===== config.mk =====
export PLATFORM = ihp-sg13g2
export DESIGN_NAME = alu_operand_sequencer
export DESIGN_NICKNAME = d
export VERILOG_FILES = /design/src/rtl/alu_operand_sequencer.sv
export SDC_FILE = /design/constraint.sdc
export NUM_CORES = 1
export LEC_CHECK = 0
export ABC_AREA = 1
export BUFFER_PORTS_ARGS = -buffer_cell sg13g2_buf_2
export CAP_MARGIN = 5
export CORE_AREA = 20 20 118 121
export DETAILED_ROUTE_END_ITERATION = 7
export DIE_AREA = 0 0 138 141
export PLACE_DENSITY_LB_ADDON = 0.05
export SLEW_MARGIN = 20
export SYNTH_ARGS = -nofsm -noshare
export SYNTH_HDL_FRONTEND = slang
export SYNTH_SLANG_ARGS = --single-unit
export TNS_END_PERCENT = 30

===== constraint.sdc =====
create_clock -name CLK -period 1.2 [get_ports CLK]
set_input_delay 0.12 -clock CLK [delete_from_list [all_inputs] [get_ports CLK]]
set_output_delay 0.12 -clock CLK [all_outputs]
set_load 0.02 [all_outputs]

===== src/rtl/alu_operand_sequencer.sv =====
// alu_operand_sequencer
//   Captures operands A then B from a shared bus on LOAD rising edges, holds
//   them on the function-unit inputs, registers the unit's result one cycle
//   after B is captured, and counts completed operations.
//   All outputs come straight from registers, so there is no combinational
//   path from any input to any output.
module alu_operand_sequencer #(
  parameter int WIDTH = 6,
  parameter int CNT_W = 8
) (
  input  logic             CLK,
  input  logic             RST_N,
  input  logic [WIDTH-1:0] DIN,
  input  logic             LOAD,
  input  logic             CLEAR,
  input  logic [WIDTH-1:0] Y_IN,
  output logic [WIDTH-1:0] A,
  output logic [WIDTH-1:0] B,
  output logic [WIDTH-1:0] RESULT,
  output logic             RES_VALID,
  output logic [1:0]       STATE,
  output logic [CNT_W-1:0] OP_CNT
);

  typedef enum logic [1:0] {
    IDLE   = 2'd0,
    WAIT_B = 2'd1,
    EXEC   = 2'd2,
    DONE   = 2'd3
  } state_t;

  state_t           state_q, state_d;
  logic             load_q;
  logic             ld_ev;
  logic [WIDTH-1:0] a_q, a_d;
  logic [WIDTH-1:0] b_q, b_d;
  logic [WIDTH-1:0] res_q, res_d;
  logic             vld_q, vld_d;
  logic [CNT_W-1:0] cnt_q, cnt_d;

  // One event per LOAD rising edge; a held-high LOAD fires only once.
  assign ld_ev = LOAD & ~load_q;

  // State, edge-detect and datapath registers; reset wins over everything.
  always_ff @(posedge CLK or negedge RST_N) begin
    if (!RST_N) begin
      state_q <= IDLE;
      load_q  <= 1'b0;
      a_q     <= '0;
      b_q     <= '0;
      res_q   <= '0;
      vld_q   <= 1'b0;
      cnt_q   <= '0;
    end else begin
      state_q <= state_d;
      load_q  <= LOAD;
      a_q     <= a_d;
      b_q     <= b_d;
      res_q   <= res_d;
      vld_q   <= vld_d;
      cnt_q   <= cnt_d;
    end
  end

  // Next-state and datapath updates; CLEAR beats a load event in every state.
  // The counter survives CLEAR on purpose: only a hard reset zeroes it.
  always_comb begin
    state_d = state_q;
    a_d     = a_q;
    b_d     = b_q;
    res_d   = res_q;
    vld_d   = vld_q;
    cnt_d   = cnt_q;
    if (CLEAR) begin
      state_d = IDLE;
      a_d     = '0;
      b_d     = '0;
      res_d   = '0;
      vld_d   = 1'b0;
    end else begin
      unique case (state_q)
        IDLE: begin
          if (ld_ev) begin
            a_d     = DIN;
            state_d = WAIT_B;
          end
        end
        WAIT_B: begin
          if (ld_ev) begin
            b_d     = DIN;
            state_d = EXEC;
          end
        end
        EXEC: begin
          // Y_IN is settled from the A/B registers; a load here is dropped.
          res_d   = Y_IN;
          vld_d   = 1'b1;
          cnt_d   = cnt_q + CNT_W'(1);
          state_d = DONE;
        end
        DONE: begin
          // Chain into the next operation: new A, B kept until replaced.
          if (ld_ev) begin
            a_d     = DIN;
            vld_d   = 1'b0;
            state_d = WAIT_B;
          end
        end
        default: state_d = IDLE;
      endcase
    end
  end

  assign A         = a_q;
  assign B         = b_q;
  assign RESULT    = res_q;
  assign RES_VALID = vld_q;
  assign STATE     = state_q;
  assign OP_CNT    = cnt_q;

endmodule


==> results.py, run 1 <==
metrics = {
    "status": {
        "run_status": "finished, final reports clean",
    },
    "critical_path": {
        "critical_path.endpoint_type": "flip-flop",
        "critPathRequiredTime_ns": 1.29,
        "cp_slowest_cell": "dlygate4sd3_1",
        "cp_cell_sequence": "dlygate4sd3_1 > buf_2 > inv_2 > o21ai_1 > o21ai_1 > buf_8 > o21ai_1",
        "path_delay_family": "buffers and inverters",
        "worst-path-buf-inv": 4,
        "worstSetupStartpointType": "input pin",
        "critical_path_class": "input pin to flip-flop",
        "cp_common_cell": "o21ai_1",
        "crit_fanout": 8,
        "crit_arrival_ns": 1.17,
        "critical-path-max-stage-delay_ns": 0.35,
    },
    "layout": {
        "share_of_post_route_cells_with_drive_strength_above_1": 0.344,
        "seqCellArea_um2": 1470,
        "multiInputGateArea_um2": 699,
        "layout.filler_cells": 644,
        "antenna-diode-count": 0,
        "synthToLayoutAreaGrowth_pct": 24.5,
        "fin_nets": 202,
    },
    "routing": {
        "post-route-drc-count": 0,
        "detail_route.iter0.violations": 56,
        "antenna_violating_nets_post_route": 0,
        "postRouteWirelength_um": 4830,
        "post_drt_via_cell_ratio": 5.28,
        "num_vias": 982,
        "detail_route.wl_per_cell_um": 26.0,
        "detail_route.first_pass.iterations": 3,
    },
    "yosys": {
        "ys_warn_count": 1,
        "synth.cell_area_um2": 2340,
        "synthCells": 126,
        "mappedNetlistNets": 142,
        "synth_unique_cells": 22,
        "synth_sequential_area_ratio": 0.628,
        "synth-seq-cells": 30,
        "synthesis.area_per_instance_um2": 18.6,
    },
    "job": {
        "max_cap_viols": 0,
    },
    "power": {
        "ir_worst_vdd_v": 0.00606,
        "internal_power_of_the_cells_mw": 2.23,
        "clkPwrFrac": 0.176,
        "p_per_area_nw_per_um2": 1020,
        "power.share.switching": 0.248,
        "seqPwrFrac": 0.604,
        "combinationalPowerShare": 0.220,
        "p_switching_mw": 0.735,
        "power.static_leakage_nw": 429,
    },
    "sta": {
        "worstMarginPinSlew_ns": 0.283,
        "achievable-frequency_ghz": 0.929,
        "hold_viol": 0,
        "setup-violations-final": 0,
        "fanout_violations": 0,
        "grt_setup_unrepaired": "no",
        "finalHoldWorstSlack_ns": 0.0602,
        "report.final.slew_viol_count": 0,
        "relSlewSlack": 0.887,
        "fin_skew_ns": 0.00367,
        "tns_ns": 0,
        "finalCriticalPeriod_ns": 1.08,
        "finalCritPeriodShare": 0.897,
    },
    "floorplanning": {
        "placeableCoreArea_um2": 9580,
        "dieWidth_um": 138,
        "n_tap_cell": 0,
        "die_area_um2": 19500,
        "io_pins": 45,
        "num_rows": 26,
        "die_height_um": 141,
        "initial_standard_cell_utilization_of_the_core": 0.244,
    },
    "worst_hold_path": {
        "min_delay_worst_type": "input pin to flip-flop",
    },
    "clock_tree": {
        "clk_root_buffer_cell": "buf_4",
        "clock-sinks": 30,
        "cts_repair_resize_count": 0,
        "cts_max_path_bufs": 2,
        "tritoncts": "done",
        "post-cts-setup-buffer-count": 0,
        "h-tree-depth": 3,
        "clkSlewWorstSetupHoldPaths_ns": 0.04,
        "tritoncts_buffer_count": 9,
        "cts-hold-fix-buffers": 1,
        "clk_latency_ns": 0.22,
    },
    "grt": {
        "first_global_vias": 1099,
        "gr-total-overflow": 0,
        "antenna_found_initial": 0,
        "wire_length_of_the_first_global_routing_pass_um": 7470,
        "grt_start_max_net_pins": 9,
        "grt_usage": 0.0380,
    },
    "placed_design": {
        "buffer_ports.inserted": 44,
        "gp_congestion": 0.541,
        "hpwl_um": 3830,
    },
}
per-stage QoR:
step | cell area, µm² | util | cells | setup slack [ns] | power, mW
global route | 2910 | 0.304 | 186 | 0.0601 | 3.14
CTS | 2910 | 0.304 | 186 | 0.104 | 3.01
global placement | 2760 | 0.288 | 174 | 0.210 | 2.47
detailed placement | 2760 | 0.288 | 174 | 0.170 | 2.48
finish | 2910 | 0.304 | 186 | 0.124 | 2.96
floorplan | 2340 | - | 126 | 0.315 | 2.18
logic make-up after synthesis:
logic type,Yosys count,share of synthesized area
AOI/OAI and AO/OA,26,0.101
xor gates and xnor gates,7,0.0434
buffers and inverters,20,0.0736
DFF,30,0.628
and+or+nand+nor,43,0.154
final timing paths:
path                            startpoint   endpoint  slack (ns)  cells past startpoint
worst max register to register    STATE[1]  OP_CNT[3]        0.17                      6
worst min-delay path               Y_IN[5]  RESULT[5]        0.06                      3
max in group asynchronous            RST_N       B[2]        0.76                      2
min in group asynchronous            RST_N  OP_CNT[0]        0.13                      1
worst min register to register   OP_CNT[7]  OP_CNT[7]        0.28                      1
worst max-delay path                  LOAD       A[4]        0.12                      7
flip-flops by register name (all words and copies together) (netlist names):
name       flops
RES_VALID      1
A              6
load_q         1
B              6
STATE          2
RESULT         6
OP_CNT         8
synth_stat cells:
master,n,share of area
a21oi_1,9,0.035
nand3b_1,1,0.0054
dfrbpq_1,30,0.63
nand2_2,1,0.0047
inv_4,1,0.0047
nor2_2,2,0.0093
o21ai_1,17,0.066
nand4_1,2,0.0093
inv_1,13,0.030
nand3_1,2,0.0078
nor2_1,6,0.019
buf_8,2,0.020
and2_2,1,0.0047
inv_2,2,0.0062
nor3_2,1,0.0070
nor3_1,1,0.0039
buf_4,2,0.012
nand2_1,22,0.068
nor2b_1,2,0.0078
nand2b_1,2,0.0078
xor2_1,1,0.0062
xnor2_1,6,0.037
final cells by class:
type	count	area share
clock inverter	2	0.00374
inverter	16	0.0330
timing repair buffer	53	0.174
clock buffer	9	0.0448
multi-input combinational	76	0.240
sequential	30	0.504
layer usage:
| layer | routed length [µm] | share of wire | GRT usage | up-vias |
|---|---|---|---|---|
| Metal1 | - | - | - | 548 |
| Metal2 | 2650 | 0.55 | 0.0969 | 432 |
| Metal3 | 2170 | 0.45 | 0.0601 | 2 |
| Metal4 | 5 | 0.0010 | 0 | 0 |
| Metal5 | 0 | 0 | 0 | - |
worst min-delay path, stage by stage:
cell     delay [ns]
buf_2          0.06
nand2_1        0.03
o21ai_1        0.04
cells in the final DEF (no fill, tap or decap), drive strengths merged:
cell and count:
nand2 23, nand3b 1, inv 18, dlygate4sd3 1, nand3 2, xor2 1, xnor2 6, nand2b 2
nand4 2, a21oi 9, nor2 8, buf 61, o21ai 17, and2 1, dfrbpq 30, nor2b 2
nor3 2
power by group through the flow:
| stage | Combinational (mW) | Sequential, mW | Clock, mW |
|---|---|---|---|
| 6_report | 0.653 | 1.79 | 0.521 |
| 5_1_grt | 0.732 | 1.82 | 0.587 |
| 4_1_cts | 0.678 | 1.80 | 0.540 |
| 3_5_place_dp | 0.673 | 1.81 | 0 |
| 3_3_place_gp | 0.672 | 1.80 | 0 |
| 2_1_floorplan | 0.252 | 1.93 | 0 |
Power figures use the tool's default switching activity.
==> run 2: changes to the inputs <==
Settings changed: CORE_AREA 20 20 118 121 to 30 30 128 131, CTS_CLUSTER_DIAMETER set to 30, DIE_AREA 0 0 138 141 to 0 0 158 161, MAX_ROUTING_LAYER set to Metal4.
==> run 2 against run 1 <==
  * Worst hold slack got worse by 0.00092 ns
  * Clock power barely moved
  * Critical path depth rose by 1
  * Non-clock buffer count rose by 3
==> results.py, run 2 (synthesis results as in run 1) <==
metrics = {
    "sta": {
        "finalCriticalPeriod_ns": 1.05,
        "fanout_violations": 0,
        "setup-violations-final": 0,
        "relSlewSlack": 0.913,
        "finalCritPeriodShare": 0.872,
        "worstMarginPinSlew_ns": 0.218,
        "finalHoldWorstSlack_ns": 0.0593,
        "grt_setup_unrepaired": "no",
        "achievable-frequency_ghz": 0.956,
        "report.final.slew_viol_count": 0,
        "tns_ns": 0,
        "fin_skew_ns": 0.00315,
        "hold_viol": 0,
    },
    "power": {
        "seqPwrFrac": 0.605,
        "clkPwrFrac": 0.177,
        "internal_power_of_the_cells_mw": 2.21,
        "combinationalPowerShare": 0.219,
        "power.share.switching": 0.254,
        "p_switching_mw": 0.752,
        "p_per_area_nw_per_um2": 1020,
        "power.static_leakage_nw": 424,
        "ir_worst_vdd_v": 0.00435,
    },
    "grt": {
        "grt_start_max_net_pins": 9,
        "gr-total-overflow": 0,
        "grt_usage": 0.0420,
        "wire_length_of_the_first_global_routing_pass_um": 7830,
        "antenna_found_initial": 0,
        "first_global_vias": 1129,
    },
    "clock_tree": {
        "post-cts-setup-buffer-count": 0,
        "tritoncts": "done",
        "clkSlewWorstSetupHoldPaths_ns": 0.04,
        "clock-sinks": 30,
        "clk_latency_ns": 0.22,
        "tritoncts_buffer_count": 9,
        "cts-hold-fix-buffers": 1,
        "cts_repair_resize_count": 0,
        "h-tree-depth": 3,
        "cts_max_path_bufs": 2,
        "clk_root_buffer_cell": "buf_4",
    },
    "floorplanning": {
        "io_pins": 45,
        "dieWidth_um": 158,
        "die_area_um2": 25400,
        "num_rows": 26,
        "die_height_um": 161,
        "n_tap_cell": 0,
        "placeableCoreArea_um2": 9580,
        "initial_standard_cell_utilization_of_the_core": 0.244,
    },
    "routing": {
        "post_drt_via_cell_ratio": 5.20,
        "detail_route.iter0.violations": 16,
        "antenna_violating_nets_post_route": 0,
        "detail_route.first_pass.iterations": 2,
        "detail_route.wl_per_cell_um": 28.4,
        "post-route-drc-count": 0,
        "num_vias": 983,
        "postRouteWirelength_um": 5360,
    },
    "worst_hold_path": {
        "hold_depth": 3,
        "hold_end": "RESULT[1]",
        "min_delay_worst_type": "input pin to flip-flop",
        "hold_path.startpoint": "Y_IN[1]",
    },
    "layout": {
        "flip_flop_count_of_the_largest_register_all_copies_and_words_added": 8,
        "antenna-diode-count": 0,
        "most-common-layout-cells": "buf_2, dfrbpq_1, nand2_1",
        "mostFrequentLayoutCell": "buf_2",
        "fin_nets": 205,
        "layout.filler_cells": 673,
        "synthToLayoutAreaGrowth_pct": 24.1,
        "share_of_post_route_cells_with_drive_strength_above_1": 0.333,
    },
    "placed_design": {
        "buffer_ports.inserted": 44,
        "hpwl_um": 4340,
        "gp_congestion": 0.664,
    },
    "critical_path": {
        "ff2ff_setup_slack_ns": 0.24,
        "r2r-end": "OP_CNT[2]",
        "worstSetupStartpointType": "input pin",
        "critPathRequiredTime_ns": 1.30,
        "critical_path.endpoint_type": "flip-flop",
        "critical_path_class": "input pin to flip-flop",
        "crit_fanout": 8,
        "crit_arrival_ns": 1.15,
        "ff2ff_path_depth": 5,
        "worstReg2RegStart": "STATE[1]",
    },
    "job": {
        "max_cap_viols": 0,
    },
    "status": {
        "run_status": "finished, final reports clean",
    },
}
run 2: changes by cell type in the layout (fill, tap and decap cells not counted):
cell | previous run | this run
buf_8 | 2 | 0
buf_1 | 5 | 9
buf_2 | 45 | 46
run 2: how the worst max path moves through the flow:
stage	start	endpoint	cells after the start
floorplan	STATE[1]	OP_CNT[2]	5
global placement	STATE[1]	OP_CNT[2]	5
detailed placement	STATE[1]	OP_CNT[2]	5
CTS	LOAD	B[5]	8
global route	LOAD	B[5]	8
finish	LOAD	B[5]	8
run 2: routing by layer:
layer | wire length (µm) | GRT usage
Metal3 | 2590 | 0.0526
Metal5 | 0 | -
Metal2 | 2760 | 0.0707
Metal4 | 13 | 0
run 2: through the flow:
step                cell area (µm²)  power (mW)  setup WS [ns]  std cells  utilization
global placement               2750        2.48          0.229        177        0.287
floorplan                      2340        2.18          0.315        126            -
CTS                            2900        3.02          0.154        189        0.303
finish                         2900        2.96          0.153        189        0.303
detailed placement             2750        2.48          0.232        177        0.287
global route                   2900        3.13          0.106        189        0.303
run 2: layout make-up:
class                      count  area (µm²)  area share
timing repair buffer          56         499       0.172
clock buffer                   9         131      0.0450
sequential                    30        1470       0.506
multi-input combinational     76         699       0.240
inverter                      16        96.2      0.0331
clock inverter                 2        10.9     0.00375
run 2: power by group through the flow:
stage	clock [mW]	sequential, mW	combinational (mW)
4_1_cts	0.547	1.80	0.678
3_3_place_gp	0	1.81	0.672
5_1_grt	0.588	1.82	0.722
6_report	0.523	1.79	0.648
3_5_place_dp	0	1.81	0.674
2_1_floorplan	0	1.93	0.252
run 2: worst max-delay path: stages:
cell and delay (ns):
dlygate4sd3_1 0.34, buf_2 0.08, inv_2 0.02, o21ai_1 0.16, and2_2 0.18, buf_2 0.13, nor2_1 0.06, a21oi_1 0.06
==> run 3: changes to the inputs <==
--- a/config.mk
+++ b/config.mk
@@ -7,5 +7,5 @@
 export LEC_CHECK = 0
 export ABC_AREA = 1
-export BUFFER_PORTS_ARGS = -buffer_cell sg13g2_buf_2
+export BUFFER_PORTS_ARGS = -buffer_cell sg13g2_buf_4
 export CAP_MARGIN = 5
 export CORE_AREA = 30 30 128 131
==> constraint.sdc (replaced) <==
create_clock -name CLK -period 1.2 [get_ports CLK]
set_input_delay 0.12 -clock CLK [delete_from_list [all_inputs] [get_ports CLK]]
set_output_delay 0.12 -clock CLK [all_outputs]
set_load 0.01 [all_outputs]
==> run 3 against run 2 <==
  * Setup slack got worse by 0.016 ns
  * Via count rose by 0.92%
  * Flip-flop and latch count did not move
  * Global-route usage barely moved
  * Core utilization rose by 2.5 points
  * Register-to-register slack got worse by 0.03 ns
  * Worst hold slack improved by 0.00076 ns
  * First-iteration DRC count rose by 94%
  * Cell count did not move
  * Non-clock buffer count did not move
  * Highest routed layer unchanged
  * Total power rose by 0.78%
==> results.py, run 3 (synthesis results as in run 1) <==
metrics = {
    "layout": {
        "fin_nets": 205,
        "share_of_post_route_cells_with_drive_strength_above_1": 0.328,
        "antenna-diode-count": 0,
        "synthToLayoutAreaGrowth_pct": 34.3,
        "flip_flop_count_of_the_largest_register_all_copies_and_words_added": 8,
        "most-common-layout-cells": "buf_4, dfrbpq_1, nand2_1",
        "mostFrequentLayoutCell": "buf_4",
    },
    "critical_path": {
        "worstReg2RegStart": "STATE[1]",
        "ff2ff_setup_slack_ns": 0.21,
        "critical-path-max-stage-delay_ns": 0.35,
        "cp_slowest_cell": "dlygate4sd3_1",
        "worstSetupStartpointType": "input pin",
        "critical_path_class": "input pin to flip-flop",
        "critPathRequiredTime_ns": 1.29,
        "r2r-end": "OP_CNT[2]",
        "crit_arrival_ns": 1.16,
        "critical_path.endpoint_type": "flip-flop",
        "ff2ff_path_depth": 5,
        "crit_fanout": 8,
        "cp_cell_sequence": "dlygate4sd3_1 > buf_4 > inv_2 > o21ai_1 > and2_2 > buf_2 > nor2_1 > a21oi_1",
    },
    "clock_tree": {
        "tritoncts_buffer_count": 9,
        "h-tree-depth": 3,
        "cts_max_path_bufs": 2,
        "cts_repair_resize_count": 0,
        "clkSlewWorstSetupHoldPaths_ns": 0.04,
        "clock-sinks": 30,
        "tritoncts": "done",
        "post-cts-setup-buffer-count": 0,
        "clk_latency_ns": 0.22,
        "clk_root_buffer_cell": "buf_4",
    },
    "power": {
        "p_per_area_nw_per_um2": 950,
        "ir_worst_vdd_v": 0.0145,
        "total_power_mw": 2.99,
        "power.static_leakage_nw": 419,
    },
    "routing": {
        "detail_route.wl_per_cell_um": 28.0,
        "post_drt_via_cell_ratio": 5.25,
        "num_vias": 992,
        "postRouteWirelength_um": 5300,
        "detail_route.first_pass.iterations": 3,
        "post-route-drc-count": 0,
        "detail_route.iter0.violations": 31,
        "antenna_violating_nets_post_route": 0,
    },
    "placed_design": {
        "hpwl_um": 4310,
        "buffer_ports.inserted": 44,
        "gp_congestion": 0.662,
    },
    "sta": {
        "worstMarginPinSlew_ns": 0.225,
        "setup-violations-final": 0,
        "relSlewSlack": 0.910,
        "finalCritPeriodShare": 0.885,
        "fanout_violations": 0,
        "fin_skew_ns": 0.00240,
        "report.final.slew_viol_count": 0,
        "achievable-frequency_ghz": 0.941,
        "hold_viol": 0,
        "finalCriticalPeriod_ns": 1.06,
        "grt_setup_unrepaired": "no",
        "tns_ns": 0,
    },
    "grt": {
        "wire_length_of_the_first_global_routing_pass_um": 7920,
        "grt_usage": 0.0421,
        "antenna_found_initial": 0,
        "gr-total-overflow": 0,
        "first_global_vias": 1098,
        "grt_start_max_net_pins": 9,
    },
    "floorplanning": {
        "die_area_um2": 25400,
        "dieWidth_um": 158,
        "initial_standard_cell_utilization_of_the_core": 0.244,
        "placeableCoreArea_um2": 9580,
        "num_rows": 26,
        "io_pins": 45,
        "die_height_um": 161,
        "n_tap_cell": 0,
    },
    "worst_hold_path": {
        "hold_end": "RESULT[4]",
        "hold_path.startpoint": "Y_IN[4]",
        "min_delay_worst_type": "input pin to flip-flop",
        "hold_depth": 3,
    },
    "job": {
        "max_cap_viols": 0,
    },
    "status": {
        "run_status": "finished, final reports clean",
    },
}
## run 3: cell count changes in the layout (fill, tap and decap cells not counted)
cell   before  now
buf_1       9   10
buf_4       9   53
buf_2      46    1
## run 3: layer usage
metal	vias to the layer above	routed length, µm	GRT usage
Metal1	552	-	-
Metal4	0	3	0
Metal2	438	2770	0.0738
Metal5	-	0	-
Metal3	2	2530	0.0504
## run 3: area by class of cell
type	count	area (µm²)
Clock inverter	2	10.9
Sequential cell	30	1470
Inverter	16	96.2
Fill cell	643	6430
Multi-Input combinational cell	76	699
Timing Repair Buffer	56	737
Clock buffer	9	131
## run 3: timing repair
item	4_1_cts	5_1_grt
hold endpoints to repair	1	0
hold buffers	1	0
setup endpoints to repair	0	0
## run 3: where the power goes
group / internal [mW] / switching [mW]
logic: 0.361 / 0.306
registers: 1.68 / 0.124
clock network: 0.278 / 0.237
## run 3: how the worst max path moves through the flow
stage | endpoint | start | cells past startpoint | slack (ns)
2_1_floorplan | OP_CNT[2] | STATE[1] | 5 | 0.36
6_report | B[5] | LOAD | 8 | 0.14
3_5_place_dp | OP_CNT[2] | STATE[1] | 5 | 0.21
3_3_place_gp | OP_CNT[2] | STATE[1] | 5 | 0.22
4_1_cts | B[5] | LOAD | 8 | 0.14
5_1_grt | B[2] | LOAD | 8 | 0.09
## run 3: through the flow
stage          area (µm²)  std cells  hold slack, ns   util  setup WS (ns)
3_5_place_dp         2980        177           0.220  0.312          0.207
3_3_place_gp         2980        177           0.218  0.312          0.223
2_1_floorplan        2340        126           0.152      -          0.357
4_1_cts              3140        189          0.0484  0.328          0.144
5_1_grt              3140        189          0.0477  0.328         0.0889
6_report             3140        189          0.0600  0.328          0.138
## run 3: worst max-delay path: cells and delay by family
kind                   cells  cell delay, ns
AND/OR/NAND/NOR            2            0.23
buffers and inverters      4            0.59
AO/OA/AOI/OAI              2            0.21
